This run uses the IHP SG13G2 PDK with a modified .lib file. The gates' delay, capacitance and power values were changed, so the results differ from those of the original IHP SG13G2. The other PDK files (.lef, .gds, wire RC) are unchanged.

--- src/rtl/pe2d_result_collector_if.sv ---
// Result path between the 2x2 PE array, the collector and its downstream consumer.
// master = producer/consumer side (array + sink), slave = collector.
interface pe2d_result_collector_if #(
   parameter int IN_W  = 64,
   parameter int OUT_W = 8
);
   logic                 i_flag;
   logic [IN_W-1:0]      i_mat;
   logic [5:0]           i_shift;
   logic                 i_clr;
   logic                 i_ready;
   logic                 o_valid;
   logic [4*OUT_W-1:0]   o_mat;
   logic                 o_ovf;
   logic                 o_frag;

   modport master (
      output i_flag, i_mat, i_shift, i_clr, i_ready,
      input  o_valid, o_mat, o_ovf, o_frag
   );

   modport slave (
      input  i_flag, i_mat, i_shift, i_clr, i_ready,
      output o_valid, o_mat, o_ovf, o_frag
   );
endinterface

--- src/rtl/pe2d_result_collector.sv ---
// Collects the 4-word result burst of the 2x2 PE array, requantizes each word and
// hands the packed block downstream, with one pending slot behind the output register.
module pe2d_result_collector #(
   parameter int IN_W    = 64,
   parameter int OUT_W   = 8,
   parameter int RELU_EN = 0
) (
   input  logic                   clk,
   input  logic                   rst,
   pe2d_result_collector_if.slave bus
);
   localparam longint SAT_MAX_L = (longint'(1) << (OUT_W - 1)) - 1;
   localparam logic signed [IN_W-1:0] SAT_MAX = IN_W'(SAT_MAX_L);
   localparam logic signed [IN_W-1:0] SAT_MIN = -SAT_MAX - 1;

   logic [1:0]                cnt_q, cnt_d;
   logic                      drop_q, drop_d;
   logic                      pending_q, pending_d;
   logic [5:0]                sh_q, sh_d;
   logic [3:0][OUT_W-1:0]     stage_q, stage_d;
   logic                      valid_q, valid_d;
   logic [4*OUT_W-1:0]        mat_q, mat_d;
   logic                      ovf_q, ovf_d;
   logic                      frag_q, frag_d;

   logic [5:0]                sh_eff;
   logic signed [IN_W-1:0]    shifted, clipped;
   logic [OUT_W-1:0]          q_word;
   logic                      out_free, start, ovf_evt, cap, complete, frag_evt;

   // Word 0 uses the live shift so the whole block shares the amount sampled with it.
   assign sh_eff  = (cnt_q == 2'd0) ? bus.i_shift : sh_q;
   assign shifted = $signed(bus.i_mat) >>> sh_eff;

   always_comb begin
      clipped = shifted;
      if (RELU_EN != 0 && shifted[IN_W-1]) clipped = '0;
      if (clipped > SAT_MAX)      q_word = SAT_MAX[OUT_W-1:0];
      else if (clipped < SAT_MIN) q_word = SAT_MIN[OUT_W-1:0];
      else                        q_word = clipped[OUT_W-1:0];
   end

   // A new block may start while the pending slot drains on the same edge.
   assign out_free = !valid_q || bus.i_ready;
   assign start    = bus.i_flag && !drop_q && (cnt_q == 2'd0);
   assign ovf_evt  = start && pending_q && !out_free;
   assign cap      = bus.i_flag && !drop_q && !ovf_evt;
   assign complete = cap && (cnt_q == 2'd3);
   assign frag_evt = !bus.i_flag && (cnt_q != 2'd0);

   generate
      for (genvar gi = 0; gi < 4; gi++) begin : g_stage
         assign stage_d[gi] = (cap && cnt_q == 2'(gi)) ? q_word : stage_q[gi];
      end
   endgenerate

   always_comb begin
      cnt_d     = cnt_q;
      drop_d    = ovf_evt || (drop_q && bus.i_flag);
      sh_d      = (cap && cnt_q == 2'd0) ? bus.i_shift : sh_q;
      pending_d = pending_q;
      valid_d   = valid_q;
      mat_d     = mat_q;
      ovf_d     = ovf_evt  || (ovf_q  && !bus.i_clr);
      frag_d    = frag_evt || (frag_q && !bus.i_clr);

      if (cap)           cnt_d = cnt_q + 2'd1;
      else if (frag_evt) cnt_d = 2'd0;

      if (out_free) begin
         if (pending_q) begin
            mat_d     = stage_q;
            valid_d   = 1'b1;
            pending_d = complete;
         end else if (complete) begin
            mat_d   = {q_word, stage_q[2], stage_q[1], stage_q[0]};
            valid_d = 1'b1;
         end else begin
            valid_d = 1'b0;
         end
      end else if (complete) begin
         pending_d = 1'b1;
      end
   end

   always_ff @(posedge clk or posedge rst) begin
      if (rst) begin
         cnt_q     <= '0;
         drop_q    <= 1'b0;
         pending_q <= 1'b0;
         sh_q      <= '0;
         stage_q   <= '0;
         valid_q   <= 1'b0;
         mat_q     <= '0;
         ovf_q     <= 1'b0;
         frag_q    <= 1'b0;
      end else begin
         cnt_q     <= cnt_d;
         drop_q    <= drop_d;
         pending_q <= pending_d;
         sh_q      <= sh_d;
         stage_q   <= stage_d;
         valid_q   <= valid_d;
         mat_q     <= mat_d;
         ovf_q     <= ovf_d;
         frag_q    <= frag_d;
      end
   end

   assign bus.o_valid = valid_q;
   assign bus.o_mat   = mat_q;
   assign bus.o_ovf   = ovf_q;
   assign bus.o_frag  = frag_q;
endmodule

--- src/flat_wrapper.sv ---
// flat-port wrapper written by rule: the top's interface ports become plain ports
module pe2d_result_collector_flat 
#(
   parameter int IN_W    = 64,
   parameter int OUT_W   = 8,
   parameter int RELU_EN = 0
)
  (clk, rst, bus_i_flag, bus_i_mat, bus_i_shift, bus_i_clr, bus_i_ready, bus_o_valid, bus_o_mat, bus_o_ovf, bus_o_frag);
  pe2d_result_collector_if #(.IN_W(IN_W), .OUT_W(OUT_W)) bus_i ();
  input  logic clk;
  input  logic rst;
  input wire logic [$bits(bus_i.i_flag)-1:0] bus_i_flag;
  input wire logic [$bits(bus_i.i_mat)-1:0] bus_i_mat;
  input wire logic [$bits(bus_i.i_shift)-1:0] bus_i_shift;
  input wire logic [$bits(bus_i.i_clr)-1:0] bus_i_clr;
  input wire logic [$bits(bus_i.i_ready)-1:0] bus_i_ready;
  output wire logic [$bits(bus_i.o_valid)-1:0] bus_o_valid;
  output wire logic [$bits(bus_i.o_mat)-1:0] bus_o_mat;
  output wire logic [$bits(bus_i.o_ovf)-1:0] bus_o_ovf;
  output wire logic [$bits(bus_i.o_frag)-1:0] bus_o_frag;
  assign bus_i.i_flag = bus_i_flag;
  assign bus_i.i_mat = bus_i_mat;
  assign bus_i.i_shift = bus_i_shift;
  assign bus_i.i_clr = bus_i_clr;
  assign bus_i.i_ready = bus_i_ready;
  assign bus_o_valid = bus_i.o_valid;
  assign bus_o_mat = bus_i.o_mat;
  assign bus_o_ovf = bus_i.o_ovf;
  assign bus_o_frag = bus_i.o_frag;
  pe2d_result_collector #(.IN_W(IN_W), .OUT_W(OUT_W), .RELU_EN(RELU_EN)) u_core (.clk(clk), .rst(rst), .bus(bus_i));
endmodule
--- config.mk ---
export PLATFORM = ihp-sg13g2
export DESIGN_NAME = pe2d_result_collector_flat
export DESIGN_NICKNAME = d
export VERILOG_FILES = /design/src/rtl/pe2d_result_collector_if.sv /design/src/rtl/pe2d_result_collector.sv /design/src/flat_wrapper.sv
export SDC_FILE = /design/constraint.sdc
export NUM_CORES = 1
export LEC_CHECK = 0
export ABC_AREA = 1
export BUFFER_PORTS_ARGS = -buffer_cell sg13g2_buf_4
export CELL_PAD_IN_SITES_DETAIL_PLACEMENT = 1
export CELL_PAD_IN_SITES_GLOBAL_PLACEMENT = 1
export CORE_ASPECT_RATIO = 0.5
export CORE_MARGIN = 20
export CORE_UTILIZATION = 46
export CTS_CLUSTER_DIAMETER = 40
export DETAILED_ROUTE_END_ITERATION = 10
export HOLD_SLACK_MARGIN = 0.02
export LIB_FILES = /design/modified/sg13g2_stdcell_typ_1p20V_25C.lib
export PLACE_DENSITY = 0.9
export SLEW_MARGIN = 20
export SYNTH_ARGS = -nofsm -noshare
export SYNTH_HDL_FRONTEND = slang
export SYNTH_SLANG_ARGS = --single-unit
--- constraint.sdc ---
create_clock -name clk -period 3 [get_ports clk]
set_clock_uncertainty 0.15 [all_clocks]
set_input_delay 0.6 -clock clk [delete_from_list [all_inputs] [get_ports clk]]
set_output_delay 0.6 -clock clk [all_outputs]
set_load 0.01 [all_outputs]
--- ihp-sg13g2_excerpts/config.mk ---
# Excerpt of ihp-sg13g2/config.mk
# A value set with ?= is a default, which the design's own settings replace.
export DONT_USE_CELLS += \
sg13g2_lgcp_1 \
sg13g2_sighold \
sg13g2_slgcp_1 \
sg13g2_dfrbp_2
export IO_PLACER_V ?= Metal2
export IO_PLACER_H ?= Metal3
export CORE_MARGIN ?= 17.5
export PLACE_DENSITY ?= 0.65
export MIN_ROUTING_LAYER    ?= Metal2
export MAX_ROUTING_LAYER    ?= Metal5
--- ihp-sg13g2_excerpts/tech.lef ---
# Excerpt of ihp-sg13g2/lef/sg13g2_tech.lef
LAYER Metal2
  TYPE ROUTING ;
  DIRECTION VERTICAL ;
  PITCH 0.48 ;
  WIDTH 0.20 ;
END Metal2
LAYER Metal3
  TYPE ROUTING ;
  DIRECTION HORIZONTAL ;
  PITCH 0.42 ;
  WIDTH 0.20 ;
END Metal3
LAYER Metal4
  TYPE ROUTING ;
  DIRECTION VERTICAL ;
  PITCH 0.48 ;
  WIDTH 0.20 ;
END Metal4
LAYER Metal5
  TYPE ROUTING ;
  DIRECTION HORIZONTAL ;
  PITCH 0.42 ;
  WIDTH 0.20 ;
END Metal5
# Excerpt of ihp-sg13g2/lef/sg13g2_stdcell.lef
SITE CoreSite
  CLASS CORE ;
  SIZE 0.48 BY 3.78 ;
END CoreSite
--- ihp-sg13g2_excerpts/setRC.tcl ---
# Excerpt of ihp-sg13g2/setRC.tcl
# kohm/um and pF/um, for estimates until the routed wires are extracted.
set_layer_rc -layer Metal2 -resistance 2.53519E-03 -capacitance 1.69121E-04
set_layer_rc -layer Metal3 -resistance 1.54329E-03 -capacitance 1.82832E-04
set_layer_rc -layer Metal4 -resistance 6.31424E-04 -capacitance 1.66454E-04
set_layer_rc -layer Metal5 -resistance 6.84051E-04 -capacitance 8.57431E-05
set_wire_rc -signal -resistance 2.07259E-03 -capacitance 1.73072E-04
set_wire_rc -clock -resistance 2.48603E-03 -capacitance 1.44812E-04
--- ihp-sg13g2_excerpts/modified/cells.lib ---
/* Modified .lib (not the original IHP SG13G2 values) */
/* An excerpt, not the whole library; the values are the modified ones that the flow read. It holds,
   for a selection of cell families, the type with the most total area after synthesis of run 1.
   Some cells of the worst setup path after synthesis of run 1 are included. Delay tables are given
   for some arcs of that path, cut to the rows and columns near its slews and loads. The other
   tables are samples, cut to their first index points. Everything else is left out. */
/* /design/modified/sg13g2_stdcell_typ_1p20V_25C.lib (modified) */
library (sg13g2_stdcell_typ_1p20V_25C) {
  delay_model : table_lookup;
  capacitive_load_unit (1,pf);
  leakage_power_unit : "1pW";
  time_unit : "1ns";
  voltage_unit : "1V";
  input_threshold_pct_fall : 50;
  input_threshold_pct_rise : 50;
  nom_voltage : 1.2;
  output_threshold_pct_fall : 50;
  output_threshold_pct_rise : 50;
  slew_lower_threshold_pct_fall : 20;
  slew_lower_threshold_pct_rise : 20;
  slew_upper_threshold_pct_fall : 80;
  slew_upper_threshold_pct_rise : 80;
  power_lut_template (POWER_7x7ds1) {
    variable_1 : input_transition_time;
    variable_2 : total_output_net_capacitance;
  }
  lu_table_template (TIMING_DELAY_7x7ds1) {
    variable_1 : input_net_transition;
    variable_2 : total_output_net_capacitance;
  }
  power_lut_template (passive_POWER_7x1ds1) {
    variable_1 : input_transition_time;
  }
  cell (sg13g2_a21oi_1) {
    area : 9.072;
    cell_leakage_power : 124.78;
    pin (Y) {
      direction : "output";
      function : "!((A1*A2)+B1)";
      timing () {
        related_pin : "A2";
        timing_sense : negative_unate;
        timing_type : combinational;
        cell_rise (TIMING_DELAY_7x7ds1) {
          index_1 ("0.0186, 0.0966");
          index_2 ("0.001, 0.0234");
          values ( \
            "0.0478026, 0.162212", \
            "0.0723183, 0.191084" \
          );
        }
      }
    }
    pin (A1) {
      direction : "input";
      capacitance : 0.00340573;
    }
    pin (A2) {
      direction : "input";
      capacitance : 0.00344592;
    }
    pin (B1) {
      direction : "input";
      capacitance : 0.00325247;
    }
  }
  cell (sg13g2_and2_1) {
    area : 9.072;
    cell_leakage_power : 327.512;
    pin (X) {
      direction : "output";
      function : "(A*B)";
      timing () {
        related_pin : "A";
        timing_sense : positive_unate;
        timing_type : combinational;
        cell_rise (TIMING_DELAY_7x7ds1) {
          index_1 ("0.0186, 0.0966, 0.174");
          index_2 ("0.001, 0.0234");
          values ( \
            "0.0649715, 0.13238", \
            "0.0965175, 0.16488", \
            "0.117219, 0.186391" \
          );
        }
      }
    }
    pin (A) {
      direction : "input";
      capacitance : 0.0030765;
    }
    pin (B) {
      direction : "input";
      capacitance : 0.00306871;
    }
  }
  cell (sg13g2_buf_16) {
    area : 45.36;
    pin (X) {
      direction : "output";
      function : "A";
      timing () {
        related_pin : "A";
        timing_sense : positive_unate;
        timing_type : combinational;
        cell_fall (TIMING_DELAY_7x7ds1) {
          index_1 ("0.0186, 0.0966");
          index_2 ("0.001, 0.3744, 0.624");
          values ( \
            "0.0555482, 0.114013, 0.145475", \
            "0.0881382, 0.147741, 0.179126" \
          );
        }
      }
    }
    pin (A) {
      direction : "input";
      capacitance : 0.0143219;
    }
  }
  cell (sg13g2_buf_8) {
    area : 23.5872;
    cell_leakage_power : 1149.87;
    pin (X) {
      direction : "output";
      function : "A";
    }
    pin (A) {
      direction : "input";
      capacitance : 0.00719526;
    }
  }
  cell (sg13g2_dfrbpq_1) {
    area : 48.9888;
    cell_leakage_power : 612.619;
    pin (Q) {
      direction : "output";
      function : "IQ";
      timing () {
        related_pin : "CLK";
        timing_sense : non_unate;
        timing_type : rising_edge;
        cell_rise (TIMING_DELAY_7x7ds1) {
          index_1 ("0.0186, 0.0966");
          index_2 ("0.001, 0.0234, 0.039");
          values ( \
            "0.198516, 0.281376, 0.336387", \
            "0.246231, 0.329822, 0.38498" \
          );
        }
      }
    }
    pin (CLK) {
      direction : "input";
      capacitance : 0.00326822;
      internal_power () {
        rise_power (passive_POWER_7x1ds1) {
          index_1 ("0.0186, 0.0966, 0.174");
          values ( \
            "0.0110468, 0.0106605, 0.0106869" \
          );
        }
      }
    }
    pin (D) {
      direction : "input";
      capacitance : 0.00167515;
    }
    pin (RESET_B) {
      direction : "input";
      capacitance : 0.00600226;
    }
    ff (IQ,IQN) {
      clear : "RESET_B'";
      clocked_on : "CLK";
      next_state : "D";
    }
  }
  cell (sg13g2_inv_1) {
    area : 5.4432;
    cell_leakage_power : 130.417;
    pin (Y) {
      direction : "output";
      function : "!(A)";
      timing () {
        related_pin : "A";
        timing_sense : negative_unate;
        timing_type : combinational;
        cell_rise (TIMING_DELAY_7x7ds1) {
          index_1 ("0.0186, 0.0966, 0.174");
          index_2 ("0.001, 0.0234");
          values ( \
            "0.0164518, 0.0679175", \
            "0.0318667, 0.101903", \
            "0.0395674, 0.128824" \
          );
        }
        cell_fall (TIMING_DELAY_7x7ds1) {
          index_1 ("0.0186, 0.0966");
          index_2 ("0.001, 0.0234");
          values ( \
            "0.015907, 0.0577186", \
            "0.0317474, 0.09428" \
          );
        }
      }
    }
    pin (A) {
      direction : "input";
      capacitance : 0.00324022;
    }
  }
  cell (sg13g2_mux2_1) {
    area : 18.144;
    cell_leakage_power : 433.557;
    pin (X) {
      direction : "output";
      function : "(!S*A0)+(S*A1)";
      timing () {
        related_pin : "A0";
        timing_sense : positive_unate;
        timing_type : combinational;
        cell_rise (TIMING_DELAY_7x7ds1) {
          index_1 ("0.0186, 0.0966, 0.174");
          index_2 ("0.001, 0.0234");
          values ( \
            "0.0707639, 0.134018", \
            "0.102573, 0.166126", \
            "0.12422, 0.188572" \
          );
        }
      }
    }
    pin (A0) {
      direction : "input";
      capacitance : 0.00319763;
    }
    pin (A1) {
      direction : "input";
      capacitance : 0.0033173;
    }
    pin (S) {
      direction : "input";
      capacitance : 0.00580786;
    }
  }
  cell (sg13g2_nand2_1) {
    area : 7.2576;
    cell_leakage_power : 131.618;
    pin (Y) {
      direction : "output";
      function : "!(A*B)";
      timing () {
        related_pin : "A";
        timing_sense : negative_unate;
        timing_type : combinational;
        cell_fall (TIMING_DELAY_7x7ds1) {
          index_1 ("0.0186, 0.0966");
          index_2 ("0.001, 0.0234");
          values ( \
            "0.0238179, 0.0980722", \
            "0.0418156, 0.130823" \
          );
        }
      }
      internal_power () {
        related_pin : "B";
        rise_power (POWER_7x7ds1) {
          index_1 ("0.0186, 0.0966, 0.174");
          index_2 ("0.001, 0.0234, 0.039");
          values ( \
            "0.00141943, 0.00152679, 0.00150883", \
            "0.00130842, 0.00142773, 0.00143152", \
            "0.00139308, 0.00138286, 0.00140986" \
          );
        }
      }
    }
    pin (A) {
      direction : "input";
      capacitance : 0.00337654;
    }
    pin (B) {
      direction : "input";
      capacitance : 0.0034844;
    }
  }
  cell (sg13g2_nor2_1) {
    area : 7.2576;
    cell_leakage_power : 194.87;
    pin (Y) {
      direction : "output";
      function : "!(A+B)";
      internal_power () {
        related_pin : "B";
        rise_power (POWER_7x7ds1) {
          index_1 ("0.0186, 0.0966, 0.174");
          index_2 ("0.001, 0.0234, 0.039");
          values ( \
            "0.00124528, 0.00147819, 0.00147959", \
            "0.00119877, 0.00133699, 0.00135679", \
            "0.00128468, 0.00132466, 0.00133527" \
          );
        }
      }
    }
    pin (A) {
      direction : "input";
      capacitance : 0.00270621;
    }
    pin (B) {
      direction : "input";
      capacitance : 0.00259796;
    }
  }
  cell (sg13g2_nor2_2) {
    area : 10.8864;
    pin (Y) {
      direction : "output";
      function : "!(A+B)";
      timing () {
        related_pin : "B";
        timing_sense : negative_unate;
        timing_type : combinational;
        cell_fall (TIMING_DELAY_7x7ds1) {
          index_1 ("0.0186, 0.0966");
          index_2 ("0.001, 0.0234, 0.039");
          values ( \
            "0.0156081, 0.0376122, 0.0513934", \
            "0.0305203, 0.0687693, 0.0864576" \
          );
        }
      }
    }
    pin (A) {
      direction : "input";
      capacitance : 0.00516495;
    }
    pin (B) {
      direction : "input";
      capacitance : 0.00498784;
    }
  }
  cell (sg13g2_nor2b_1) {
    area : 9.072;
    pin (Y) {
      direction : "output";
      function : "!(A+!B_N)";
      timing () {
        related_pin : "A";
        timing_sense : negative_unate;
        timing_type : combinational;
        cell_fall (TIMING_DELAY_7x7ds1) {
          index_1 ("0.0186, 0.0966");
          index_2 ("0.001, 0.0234");
          values ( \
            "0.0172733, 0.0582329", \
            "0.0340326, 0.0946325" \
          );
        }
      }
    }
    pin (A) {
      direction : "input";
      capacitance : 0.0026019;
    }
    pin (B_N) {
      direction : "input";
      capacitance : 0.00201668;
    }
  }
  cell (sg13g2_o21ai_1) {
    area : 9.072;
    cell_leakage_power : 221.62;
    pin (Y) {
      direction : "output";
      function : "!((A1+A2)*B1)";
      timing () {
        related_pin : "A1";
        timing_sense : negative_unate;
        timing_type : combinational;
        cell_rise (TIMING_DELAY_7x7ds1) {
          index_1 ("0.0186, 0.0966, 0.174");
          index_2 ("0.001, 0.0234");
          values ( \
            "0.0868939, 0.290715", \
            "0.123953, 0.332842", \
            "0.148049, 0.368895" \
          );
        }
      }
    }
    pin (A1) {
      direction : "input";
      capacitance : 0.00343898;
    }
    pin (A2) {
      direction : "input";
      capacitance : 0.00340741;
    }
    pin (B1) {
      direction : "input";
      capacitance : 0.00327382;
    }
  }
}
The following results are with the modified .lib, not the original.
* Yosys cells after proc, flatten, opt, wreduce, memory -nomap -nowiden
Index checks and enable logic that the tools add are counted. Widths: inputs -> output; s select.
Cells by class: equality and inequality tests 3, reductions and logical operators 29, shift-type cells 1, magnitude comparators 2, add/subtract/negate cells 1, multiplexer cells 12
Operators by type and width (number):
- $gt 64x8->1 const B | 1
- $lt 64x8->1 const B | 1
- $mux 32 | 2
- $sshr 64x6->64 | 1
- $mux 8 | 2
- $logic_and 1x1->1 | 13
- $reduce_bool 2->1 | 4
- $logic_not 1->1 | 6
- $mux 6 | 1
- $mux 1 | 5
- $eq 2x2->1 const B | 2
- $logic_or 1x1->1 | 4
- $mux 2 | 2
- $add 2x1->2 const B | 1
- $eq 2x1->1 const B | 1
- $logic_not 2->1 | 1
- $reduce_and 2->1 | 1
Storage, ports and cells: bits in registers 77, logic and storage cells 60, output and inout bits 35, input bits 75

* Longest topological paths before layout
Gate-level depths: netlist of run 1.
word-level depth 10, gate-level depth with buffers 28, gate-level depth less buffers 25

* Worst setup path after synthesis of run 1
OpenSTA, ideal clock, no wires.
path kind input to register, start point input port bus_i_shift[0], end point register u_core.stage_q[4] (netlist bit), library setup time 0.148 ns, slack 0.827 ns, required time 2.702 ns, data arrival time 1.876 ns, buffers on the path 4, stages 24, path through inv_1 nor3_1 nor2_2 buf_8 buf_8 buf_8 nand2_1 nand3_1 nand3_1 nand3_1 a21oi_1 nand2b_1 nand2_1 inv_1 nand2b_1 nor2b_2 nand2_2 nor2_2 nand3_1 nand2_2 inv_8 buf_16 nor3_2 nor2b_1
Between the ends: cells in the longest elaborated chain, start to end 5, elaborated cells between the ends (all ways) 6, those cells by class 2 x order compare; 1 x shift; 3 x mux
RTL lines:
- from (decl) | RTL line flat_wrapper.sv:14 | input wire logic [$bits(bus_i.i_shift)-1:0] bus_i_shift;
- $mux 6 (*) | RTL line pe2d_result_collector.sv:32 | assign sh_eff = (cnt_q == 2'd0) ? bus.i_shift : sh_q;
- $sshr 64x6->64 (*) | RTL line pe2d_result_collector.sv:33 | assign shifted = $signed(bus.i_mat) >>> sh_eff;
- $lt 64x8->1 | RTL line pe2d_result_collector.sv:39 | else if (clipped < SAT_MIN) q_word = SAT_MIN[OUT_W-1:0];
- $mux 8 | RTL line pe2d_result_collector.sv:39
- $mux 8 (*) | RTL line pe2d_result_collector.sv:38 | if (clipped > SAT_MAX) q_word = SAT_MAX[OUT_W-1:0];
- to (signal assigned) | RTL line pe2d_result_collector.sv:102 | stage_q <= stage_d;
- to (decl) | RTL line pe2d_result_collector.sv:20 | logic [3:0][OUT_W-1:0] stage_q, stage_d;
Mark *: on every way between the ends. The rest lies on a longest branch, timed or not. A chain may end at the register's enable or synchronous reset.

* Worst setup path after layout of run 1
start point register u_core.cnt_q[1], end point register u_core.stage_q[18] (netlist bit)
Between the ends: cells in the longest elaborated chain, start to end 7, elaborated cells between the ends (all ways) 14, those cells by class 2 x order compare; 1 x eq/ne; 1 x shift; 3 x mux; 7 x reduce/logical
RTL lines:
- from (decl) | RTL line pe2d_result_collector.sv:16 | logic [1:0] cnt_q, cnt_d;
- from (signal assigned) | RTL line pe2d_result_collector.sv:98 | cnt_q <= cnt_d;
- parallel branches: the longest is 7 deep, another holds $lt 64x8->1
Parallel ways; which one is timed is not known.

* Cells and area after synthesis of run 1, for the excerpt's cell types
Instances and area:
- dfrbpq_1 | number 77, total area 3772.1 um2
- nand2_1 | number 492, total area 3570.7 um2
- nor2_1 | number 185, total area 1342.7 um2
- buf_8 | number 33, total area 778.4 um2
- inv_1 | number 107, total area 582.4 um2
- a21oi_1 | number 62, total area 562.5 um2
- nor2b_1 | number 44, total area 399.2 um2
- nor2_2 | number 23, total area 250.4 um2
- buf_16 | number 4, total area 181.4 um2
- mux2_1 | number 6, total area 108.9 um2
- o21ai_1 | number 12, total area 108.9 um2
- and2_1 | number 2, total area 18.1 um2
- types not in the excerpt (18) | number 511, total area 4964.0 um2
- total | number 1558, total area 16639.6 um2

* Cell delays on the worst setup path before layout of run 1
OpenSTA, ideal clock, no wires.
Launch: path kind input to register, arrival at the input port 0.6000 ns
Arcs:
- inv_1 | arc A -> Y, edge in and out rise -> fall, input transition 0.0000 ns, load 0.0025 pF, arc delay 0.0146 ns
- nor3_1 | arc C -> Y, edge in and out fall -> rise, input transition 0.0090 ns, load 0.0051 pF, arc delay 0.0701 ns
- nor2_2 | arc B -> Y, edge in and out rise -> fall, input transition 0.0815 ns, load 0.0130 pF, arc delay 0.0465 ns
- buf_8 | arc A -> X, edge in and out fall -> fall, input transition 0.0312 ns, load 0.0468 pF, arc delay 0.0750 ns
- buf_8 | arc A -> X, edge in and out fall -> fall, input transition 0.0293 ns, load 0.0432 pF, arc delay 0.0731 ns
- buf_8 | arc A -> X, edge in and out fall -> fall, input transition 0.0281 ns, load 0.0358 pF, arc delay 0.0703 ns
- nand2_1 | arc A -> Y, edge in and out fall -> rise, input transition 0.0257 ns, load 0.0034 pF, arc delay 0.0251 ns
- nand3_1 | arc A -> Y, edge in and out rise -> fall, input transition 0.0200 ns, load 0.0068 pF, arc delay 0.0630 ns
- nand3_1 | arc B -> Y, edge in and out fall -> rise, input transition 0.0631 ns, load 0.0073 pF, arc delay 0.0518 ns
- nand3_1 | arc B -> Y, edge in and out rise -> fall, input transition 0.0428 ns, load 0.0068 pF, arc delay 0.0767 ns
- a21oi_1 | arc A2 -> Y, edge in and out fall -> rise, input transition 0.0657 ns, load 0.0027 pF, arc delay 0.0713 ns
- nand2b_1 | arc A_N -> Y, edge in and out rise -> rise, input transition 0.0478 ns, load 0.0034 pF, arc delay 0.0566 ns
- nand2_1 | arc A -> Y, edge in and out rise -> fall, input transition 0.0227 ns, load 0.0065 pF, arc delay 0.0432 ns
- inv_1 | arc A -> Y, edge in and out fall -> rise, input transition 0.0391 ns, load 0.0037 pF, arc delay 0.0272 ns
- nand2b_1 | arc B -> Y, edge in and out rise -> fall, input transition 0.0219 ns, load 0.0049 pF, arc delay 0.0438 ns
- nor2b_2 | arc A -> Y, edge in and out fall -> rise, input transition 0.0347 ns, load 0.0066 pF, arc delay 0.0412 ns
- nand2_2 | arc A -> Y, edge in and out rise -> fall, input transition 0.0380 ns, load 0.0049 pF, arc delay 0.0331 ns
- nor2_2 | arc B -> Y, edge in and out fall -> rise, input transition 0.0250 ns, load 0.0036 pF, arc delay 0.0323 ns
- nand3_1 | arc C -> Y, edge in and out rise -> fall, input transition 0.0290 ns, load 0.0064 pF, arc delay 0.0739 ns
- nand2_2 | arc A -> Y, edge in and out fall -> rise, input transition 0.0619 ns, load 0.0512 pF, arc delay 0.0922 ns
- inv_8 | arc A -> Y, edge in and out rise -> fall, input transition 0.0976 ns, load 0.0498 pF, arc delay 0.0432 ns
- buf_16 | arc A -> X, edge in and out fall -> fall, input transition 0.0304 ns, load 0.0512 pF, arc delay 0.0684 ns
- nor3_2 | arc B -> Y, edge in and out fall -> rise, input transition 0.0228 ns, load 0.0027 pF, arc delay 0.0580 ns
- nor2b_1 | arc A -> Y, edge in and out rise -> fall, input transition 0.0481 ns, load 0.0017 pF, arc delay 0.0251 ns
End of the path: data arrival time 1.8756 ns, required time 2.7022 ns, slack 0.8266 ns

The following results are with the modified .lib, not the original.
==> results by group, run 1 <==
Global route
  – Initial antenna violation count: 0
  – First-pass GRT wire length: 74000 um
  – Grt ovf: 0
  – GRT Util Overall: 0.113
  – Largest net degree at the start of global routing: 17
  – Vias in the first global route: 11366

Yosys
  – Yosys top cell area share: 0.227
  – Prevailing post-synth register cell: dfrbpq_1
  – Seq/Total Area, Yosys: 0.227
  – Synth area leaders: dfrbpq_1 23%, nand2_1 21%, nand3_1 16%
  – #FFs+latches synth: 77
  – Leading area contributor after synthesis: dfrbpq_1
  – Synth Cell Area: 0.0166 mm2
  – Mean Syn Cell Area: 10.7 um2
  – Net count after synthesis: 1633
  – Post-synthesis cell count: 1558
  – Library cells used by synthesis: 30
  – Synth warnings: 1

Routing
  – Metal3 routed WL: 22200 um
  – Initial DRT Pass Iterations: 5
  – Metal4 routed WL: 1540 um
  – # DRC: 0
  – Via-to-Cell Ratio: 6.10
  – Top layer in use: Metal5
  – Avg WL per Cell: 26.9 um
  – Post-Route WL: 47200 um
  – Via count: 10695
  – First DRT Iteration DRCs: 615
  – Remaining antenna violation count: 0
  – Metal2 WL: 23400 um

STA
  – Max-slew violations: 0
  – Pins over their fanout limit: 1
  – Fmax: 0.363 GHz
  – WHS: 0.180 ns
  – Final period util: 0.918
  – Max transition margin: 0.873
  – Setup_tns: 0 ns
  – Minimum clock period: 2.75 ns
  – Hold Fails Final Rpt: 0
  – Final Setup Violations: 0
  – Unrepaired setup endpoints after global routing: no
  – Worst slew pin tran: 0.318 ns

Placed design
  – Dpl cell area: 0.0178 mm2
  – I/O Buffers: 109
  – Final GP Congestion: 0.563
  – Hpwl dp: 39600 um

Clocking
  – Number of H-tree levels: 4
  – CTS tree: done
  – Deepest clock path buffer count: 2
  – CTS sink cnt: 77
  – Worst-skew pair later-pin latency: 0.23 ns
  – Hold buffers post-CTS: 0
  – CTS buffer count: 17
  – Root Buffer: buf_8
  – Clock slew at reported path FFs: 0.02 ns

Worst setup path
  – Crit path cell chain: nor2_2 > buf_2 > nand2_1 > nor2b_2 > buf_1 > buf_1 > nand3_1 > nand2_2 > nor2_1 > nor3_1 > nor3_1 > nor3_1 > nor2_1 > inv_1 > nand2b_1 > nor2b_1 > nand2_1 > nor2_2 > nand3_1 > nand2_2 > inv_8 > buf_1 > nor3_1 > nor2b_1
  – Max incr delay on CP: 0.32 ns
  – Worst setup EP type: flip-flop
  – Slowest CP cell: dfrbpq_1
  – R2R Path Start: u_core.cnt_q[1]$_DFFE_PP0P_
  – Setup CP Type: reg2reg
  – Cell family with most CP delay: simple AND/OR/NAND/NOR gates
  – R2R Path End: u_core.stage_q[18]$_DFFE_PP0P_
  – Worst EP arrival: 2.69 ns
  – Setup crit start kind: flip-flop
  – R2R cell count: 24
  – Flop-to-flop setup slack: 0.25 ns
  – Most frequent CP cell: nor3_1
  – Crit path max fanout: 8
  – CP bufs+invs: 6
  – CP required: 2.94 ns

Power and ir drop
  – PwrDens: 499 mW/mm2
  – Worst-case vdd ir drop: 11.2 mV
  – Pleak: 1800 nW
  – Total power: 0.00932 W

Min path
  – Worst min path class: reg2reg
  – Hold EP: u_core.sh_q[5]$_DFFE_PP0P_
  – Min-delay src: u_core.sh_q[5]$_DFFE_PP0P_
  – Hold Path Cell Cnt: 2

Floorplan
  – Core area: 0.0345 mm2
  – Rows: 34
  – IO Pins: 110
  – Die ar.: 0.0539 mm2
  – Tapcell Cnt: 0
  – Die height: 174 um
  – Initial Util: 0.482
  – Die W: 309 um

Finish
  – Final instance area: 0.0187 mm2
  – Ant. Diodes: 0
  – Fill count: 2799
  – Most common cell after layout, fill and taps aside: nand2_1
  – Area grow syn2layout: 12.1%
  – Fraction of layout cells with a size suffix above 1: 0.136
  – Most frequent cells in the layout: 492 x nand2_1, 299 x nand3_1, 185 x nor2_1
  – Final nets: 1826
  – Final Util: 0.540

Job
  – Max_cap viols: 0

Status
  – Status: finished with violations
  – Violated checks: fanout limit
-- logic make-up after synthesis --
group                  after synthesis  synth area share
AOI/OAI and AO/OA                   89            0.0517
and+or+nand+nor                   1165             0.579
buffers and inverters              221             0.136
muxes                                6           0.00654
DFF                                 77             0.227
-- through the flow --
stage,instances,setup slack [ns]
after floorplan,1558,0.660
after global placement,1727,0.168
after detailed placement,1727,0.113
after CTS,1747,0.171
after global routing,1752,0.0285
final,1752,0.247
-- layout make-up --
class                   count  area, um2  area share
repair buffers            275       2800       0.150
flip-flops and latches     77       3770       0.202
multi-input cells        1260      10600       0.569
clock inverters             3       16.3    0.000875
clock buffers              17        749      0.0402
inverters                 120        702      0.0376
-- synth_stat cells (21+ instances only) --
master / n
nand3_1: 299
nand2b_1: 21
buf_8: 33
buf_1: 33
nand2_2: 35
nor2b_1: 44
a21oi_1: 62
dfrbpq_1: 77
inv_1: 107
nand2_1: 492
nor3_1: 35
nor3_2: 22
nor2_2: 23
nor2_1: 185
-- timing repair --
| action | 4_1_cts | 5_1_grt |
|---|---|---|
| endpoints found under the setup margin | 0 | 24 |
| gates resized for setup | 0 | 4 |
| setup buffers | 0 | 5 |
-- where the power goes --
| part | total, W | switching [W] | internal [W] |
|---|---|---|---|
| logic | 0.00629 | 0.00465 | 0.00164 |
| clock network | 0.000926 | 0.000336 | 0.000589 |
| registers | 0.00210 | 0.000139 | 0.00196 |
-- flip-flops by register name, indices dropped and copies added, names as in the netlist --
signal and count:
u_core.bus.o_mat 32, u_core.sh_q 6, u_core.bus.o_valid 1, u_core.bus.o_ovf 1
u_core.bus.o_frag 1, u_core.pending_q 1, u_core.drop_q 1, u_core.cnt_q 2
u_core.stage_q 32
-- tightest hold or removal path: cells and delay by family (launching register included) --
| kind | cells | cell delay, ns |
|---|---|---|
| buffers and inverters | 1 | 0.04 |
| AO/OA/AOI/OAI | 1 | 0.05 |
| flip-flops | 1 | 0.21 |
-- routing by layer --
metal | GRT usage | up-vias
Metal1 | - | 5410
Metal4 | 0.00355 | 4
Metal5 | 0 | -
Metal2 | 0.262 | 5031
Metal3 | 0.194 | 250
-- worst max path at each step --
| stage | slack (ns) | cells after the start | startpoint | end |
|---|---|---|---|---|
| detailed placement | 0.11 | 27 | bus_i_shift[0] | u_core.stage_q[5]$_DFFE_PP0P_ |
| floorplan | 0.66 | 1 | rst | u_core.bus.o_frag$_DFF_PP0_ |
| finish | 0.25 | 24 | u_core.cnt_q[1]$_DFFE_PP0P_ | u_core.stage_q[18]$_DFFE_PP0P_ |
| global placement | 0.17 | 25 | bus_i_shift[0] | u_core.stage_q[29]$_DFFE_PP0P_ |
| global route | 0.03 | 27 | u_core.cnt_q[0]$_DFFE_PP0P_ | u_core.stage_q[5]$_DFFE_PP0P_ |
| CTS | 0.17 | 23 | u_core.cnt_q[1]$_DFFE_PP0P_ | u_core.stage_q[0]$_DFFE_PP0P_ |
Power figures use the tool's default switching activity.
==> run 2: changes to the inputs <==
- PLACE_DENSITY: 0.9 -> not set
- PLACE_DENSITY_LB_ADDON: not set -> 0.1
The following results are with the modified .lib, not the original.
==> run 2 against run 1 <==
Net effect: the flow still finishes with violations (fanout limit); routed wire length is 0.28% lower; largest power group unchanged; die area unchanged; critical endpoint unchanged; fmax shrank 1.7%; flip-flop and latch count unchanged; register-to-register slack got worse by 0.05 ns; combinational power down 0.8%.
==> results by group, run 2 (same netlist as run 1, synthesis figures left out) <==
Routing
  – Top layer in use: Metal4
  – Via count: 10600 (-0.89%)
  – Initial DRT Pass Iterations: 5 (unchanged)
  – # DRC: 0 (unchanged)
  – Metal4 routed WL: 1450 um (-5.8%)
  – Via-to-Cell Ratio: 6.05 (-0.83%)
  – Metal2 WL: 23400 um (-0.17%)
  – Post-Route WL: 47100 um (-0.28%)
  – First DRT Iteration DRCs: 528 (-14%)
  – Metal3 routed WL: 22200 um (+0.14%)
  – Avg WL per Cell: 26.9 um (-0.23%)
  – Remaining antenna violation count: 0 (unchanged)

STA
  – Final period util: 0.933 (+0.0156)
  – Worst slew pin tran: 0.393 ns (+0.0748 ns)
  – Final Setup Violations: 0 (unchanged)
  – Max-slew violations: 0 (unchanged)
  – Max transition margin: 0.843 (-0.0298)
  – Hold Fails Final Rpt: 0 (unchanged)
  – Setup_tns: 0 ns (unchanged)
  – Unrepaired setup endpoints after global routing: no
  – Fmax: 0.357 GHz (-1.7%)
  – WHS: 0.182 ns (+0.00177 ns)
  – Pins over their fanout limit: 1 (unchanged)
  – Minimum clock period: 2.80 ns (+0.0467 ns)

Global route
  – Grt ovf: 0 (unchanged)
  – First-pass GRT wire length: 73300 um (-1.0%)
  – GRT Util Overall: 0.113 (-0.000176)
  – Largest net degree at the start of global routing: 17 (unchanged)
  – Initial antenna violation count: 0 (unchanged)
  – Vias in the first global route: 11254 (-0.99%)

Job
  – Max_cap viols: 0 (unchanged)

Power and ir drop
  – Worst-case vdd ir drop: 44.3 mV (+300%)
  – Pleak: 1830 nW (+2.1%)
  – PwrDens: 495 mW/mm2 (-0.80%)

Min path
  – Hold Path Cell Cnt: 2 (unchanged)
  – Min-delay src: u_core.stage_q[6]$_DFFE_PP0P_
  – Worst min path class: reg2reg
  – Hold EP: u_core.bus.o_mat[6]$_DFFE_PP0P_

Floorplan
  – Rows: 34 (unchanged)
  – Core area: 0.0345 mm2 (unchanged)
  – Die W: 309 um (unchanged)
  – Tapcell Cnt: 0 (unchanged)
  – Die height: 174 um (unchanged)
  – Initial Util: 0.482 (unchanged)
  – IO Pins: 110 (unchanged)
  – Die ar.: 0.0539 mm2 (unchanged)

Worst setup path
  – R2R Path Start: u_core.cnt_q[0]$_DFFE_PP0P_
  – CP bufs+invs: 5 (-1)
  – Max incr delay on CP: 0.30 ns (-0.02 ns)
  – Cell family with most CP delay: simple AND/OR/NAND/NOR gates
  – Flop-to-flop setup slack: 0.20 ns (-0.05 ns)
  – R2R cell count: 24 (unchanged)
  – CP required: 2.93 ns (about the same)
  – Setup crit start kind: flip-flop
  – Worst setup EP type: flip-flop
  – Crit path max fanout: 8 (unchanged)
  – Worst EP arrival: 2.73 ns (+0.04 ns)
  – Slowest CP cell: dfrbpq_1
  – Crit path cell chain: nor2_2 > buf_2 > nor2_1 > nor2_2 > buf_2 > buf_1 > nand2_1 > nand3_1 > nand3_1 > nand3_1 > nand2_1 > nand2_1 > nand2_2 > nor2_1 > nand2_1 > nor2_1 > nand3_1 > nand2_1 > nand3_1 > nand2_2 > inv_8 > buf_1 > nor3_1 > nor2b_1
  – R2R Path End: u_core.stage_q[18]$_DFFE_PP0P_
  – Setup CP Type: reg2reg

Finish
  – Fill count: 2770 (-1.0%)
  – Final nets: 1825 (-0.055%)
  – Most frequent cells in the layout: 492 x nand2_1, 299 x nand3_1, 185 x nor2_1
  – Multi-input gate area: 0.0106 mm2 (-0.10%)
  – FF+latch area: 0.00377 mm2 (unchanged)
  – Area grow syn2layout: 12.1% (about the same)
  – Ant. Diodes: 0 (unchanged)
  – Fraction of layout cells with a size suffix above 1: 0.139 (+0.00350)
  – Most common cell after layout, fill and taps aside: nand2_1
  – Layout Cells excl Fill: 1751 (-0.057%)

Clocking
  – Deepest clock path buffer count: 2 (unchanged)
  – Clock slew at reported path FFs: 0.02 ns (about the same)
  – Hold buffers post-CTS: 0 (unchanged)
  – Post-CTS Setup Bufs: 0 (unchanged)
  – Worst-skew pair later-pin latency: 0.23 ns (about the same)
  – CTS tree: done
  – CTS buffer count: 17 (unchanged)
  – CTS sink cnt: 77 (unchanged)
  – Number of H-tree levels: 4 (unchanged)
  – Root Buffer: buf_8

Status
  – Status: finished with violations
  – Violated checks: fanout limit

Placed design
  – Hpwl dp: 41000 um (+3.4%)
  – Placed Cells: 1731 (+0.23%)
  – I/O Buffers: 109 (unchanged)
  – Final GP Congestion: 0.550 (-2.3%)
[run 2: changes by cell type in the layout (fill, tap and decap cells not counted)]
cell and change:
a21oi_2 -1, nand2b_2 -1, nand2b_1 +1, buf_2 +8, buf_1 -9, a21oi_1 +1
[run 2: repair_timing]
item                                   4_1_cts  5_1_grt
setup endpoints to repair                    0       19
endpoints found under the hold margin        0        0
gates resized for setup                      0        1
[run 2: per-layer routing]
metal | GRT usage | up-vias
Metal3 | 0.195 | 195
Metal4 | 0.00134 | 0
Metal5 | 0 | -
Metal1 | - | 5410
Metal2 | 0.262 | 4995
[run 2: tightest hold or removal path: stages, from the launching register on]
cell,delay [ns]
dfrbpq_1,0.21
inv_1,0.04
a21oi_1,0.05
[run 2: through the flow]
step / instance area [um2] / setup slack (ns) / util / power (W)
floorplan: 16600 / 0.660 / - / 0.00651
global placement: 17900 / 0.225 / 0.518 / 0.00805
detailed placement: 17900 / 0.137 / 0.518 / 0.00821
CTS: 18700 / 0.210 / 0.540 / 0.00917
global route: 18700 / 0.00130 / 0.540 / 0.0100
finish: 18700 / 0.200 / 0.540 / 0.00924
[run 2: worst max-delay path by stage]
| stage | from | to | slack [ns] | depth (start not counted) |
|---|---|---|---|---|
| finish | u_core.cnt_q[0]$_DFFE_PP0P_ | u_core.stage_q[18]$_DFFE_PP0P_ | 0.20 | 24 |
| global route | u_core.cnt_q[0]$_DFFE_PP0P_ | u_core.stage_q[18]$_DFFE_PP0P_ | 0.001 | 24 |
| CTS | u_core.cnt_q[1]$_DFFE_PP0P_ | u_core.stage_q[3]$_DFFE_PP0P_ | 0.21 | 22 |
| detailed placement | bus_i_shift[0] | u_core.stage_q[3]$_DFFE_PP0P_ | 0.14 | 24 |
| global placement | bus_i_shift[1] | u_core.stage_q[1]$_DFFE_PP0P_ | 0.22 | 22 |
| floorplan | rst | u_core.bus.o_frag$_DFF_PP0_ | 0.66 | 1 |
[run 2: power by group]
group          total [W]  internal (W)  switching [W]
clock network   0.000909      0.000588       0.000319
registers        0.00210       0.00196       0.000132
logic            0.00624       0.00164        0.00459
[run 2: area by class of cell]
cell class	instances	area share
multi-input cells	1260	0.568
flip-flops and latches	77	0.202
clock inverters	3	0.000875
repair buffers	274	0.151
clock buffers	17	0.0402
inverters	120	0.0376
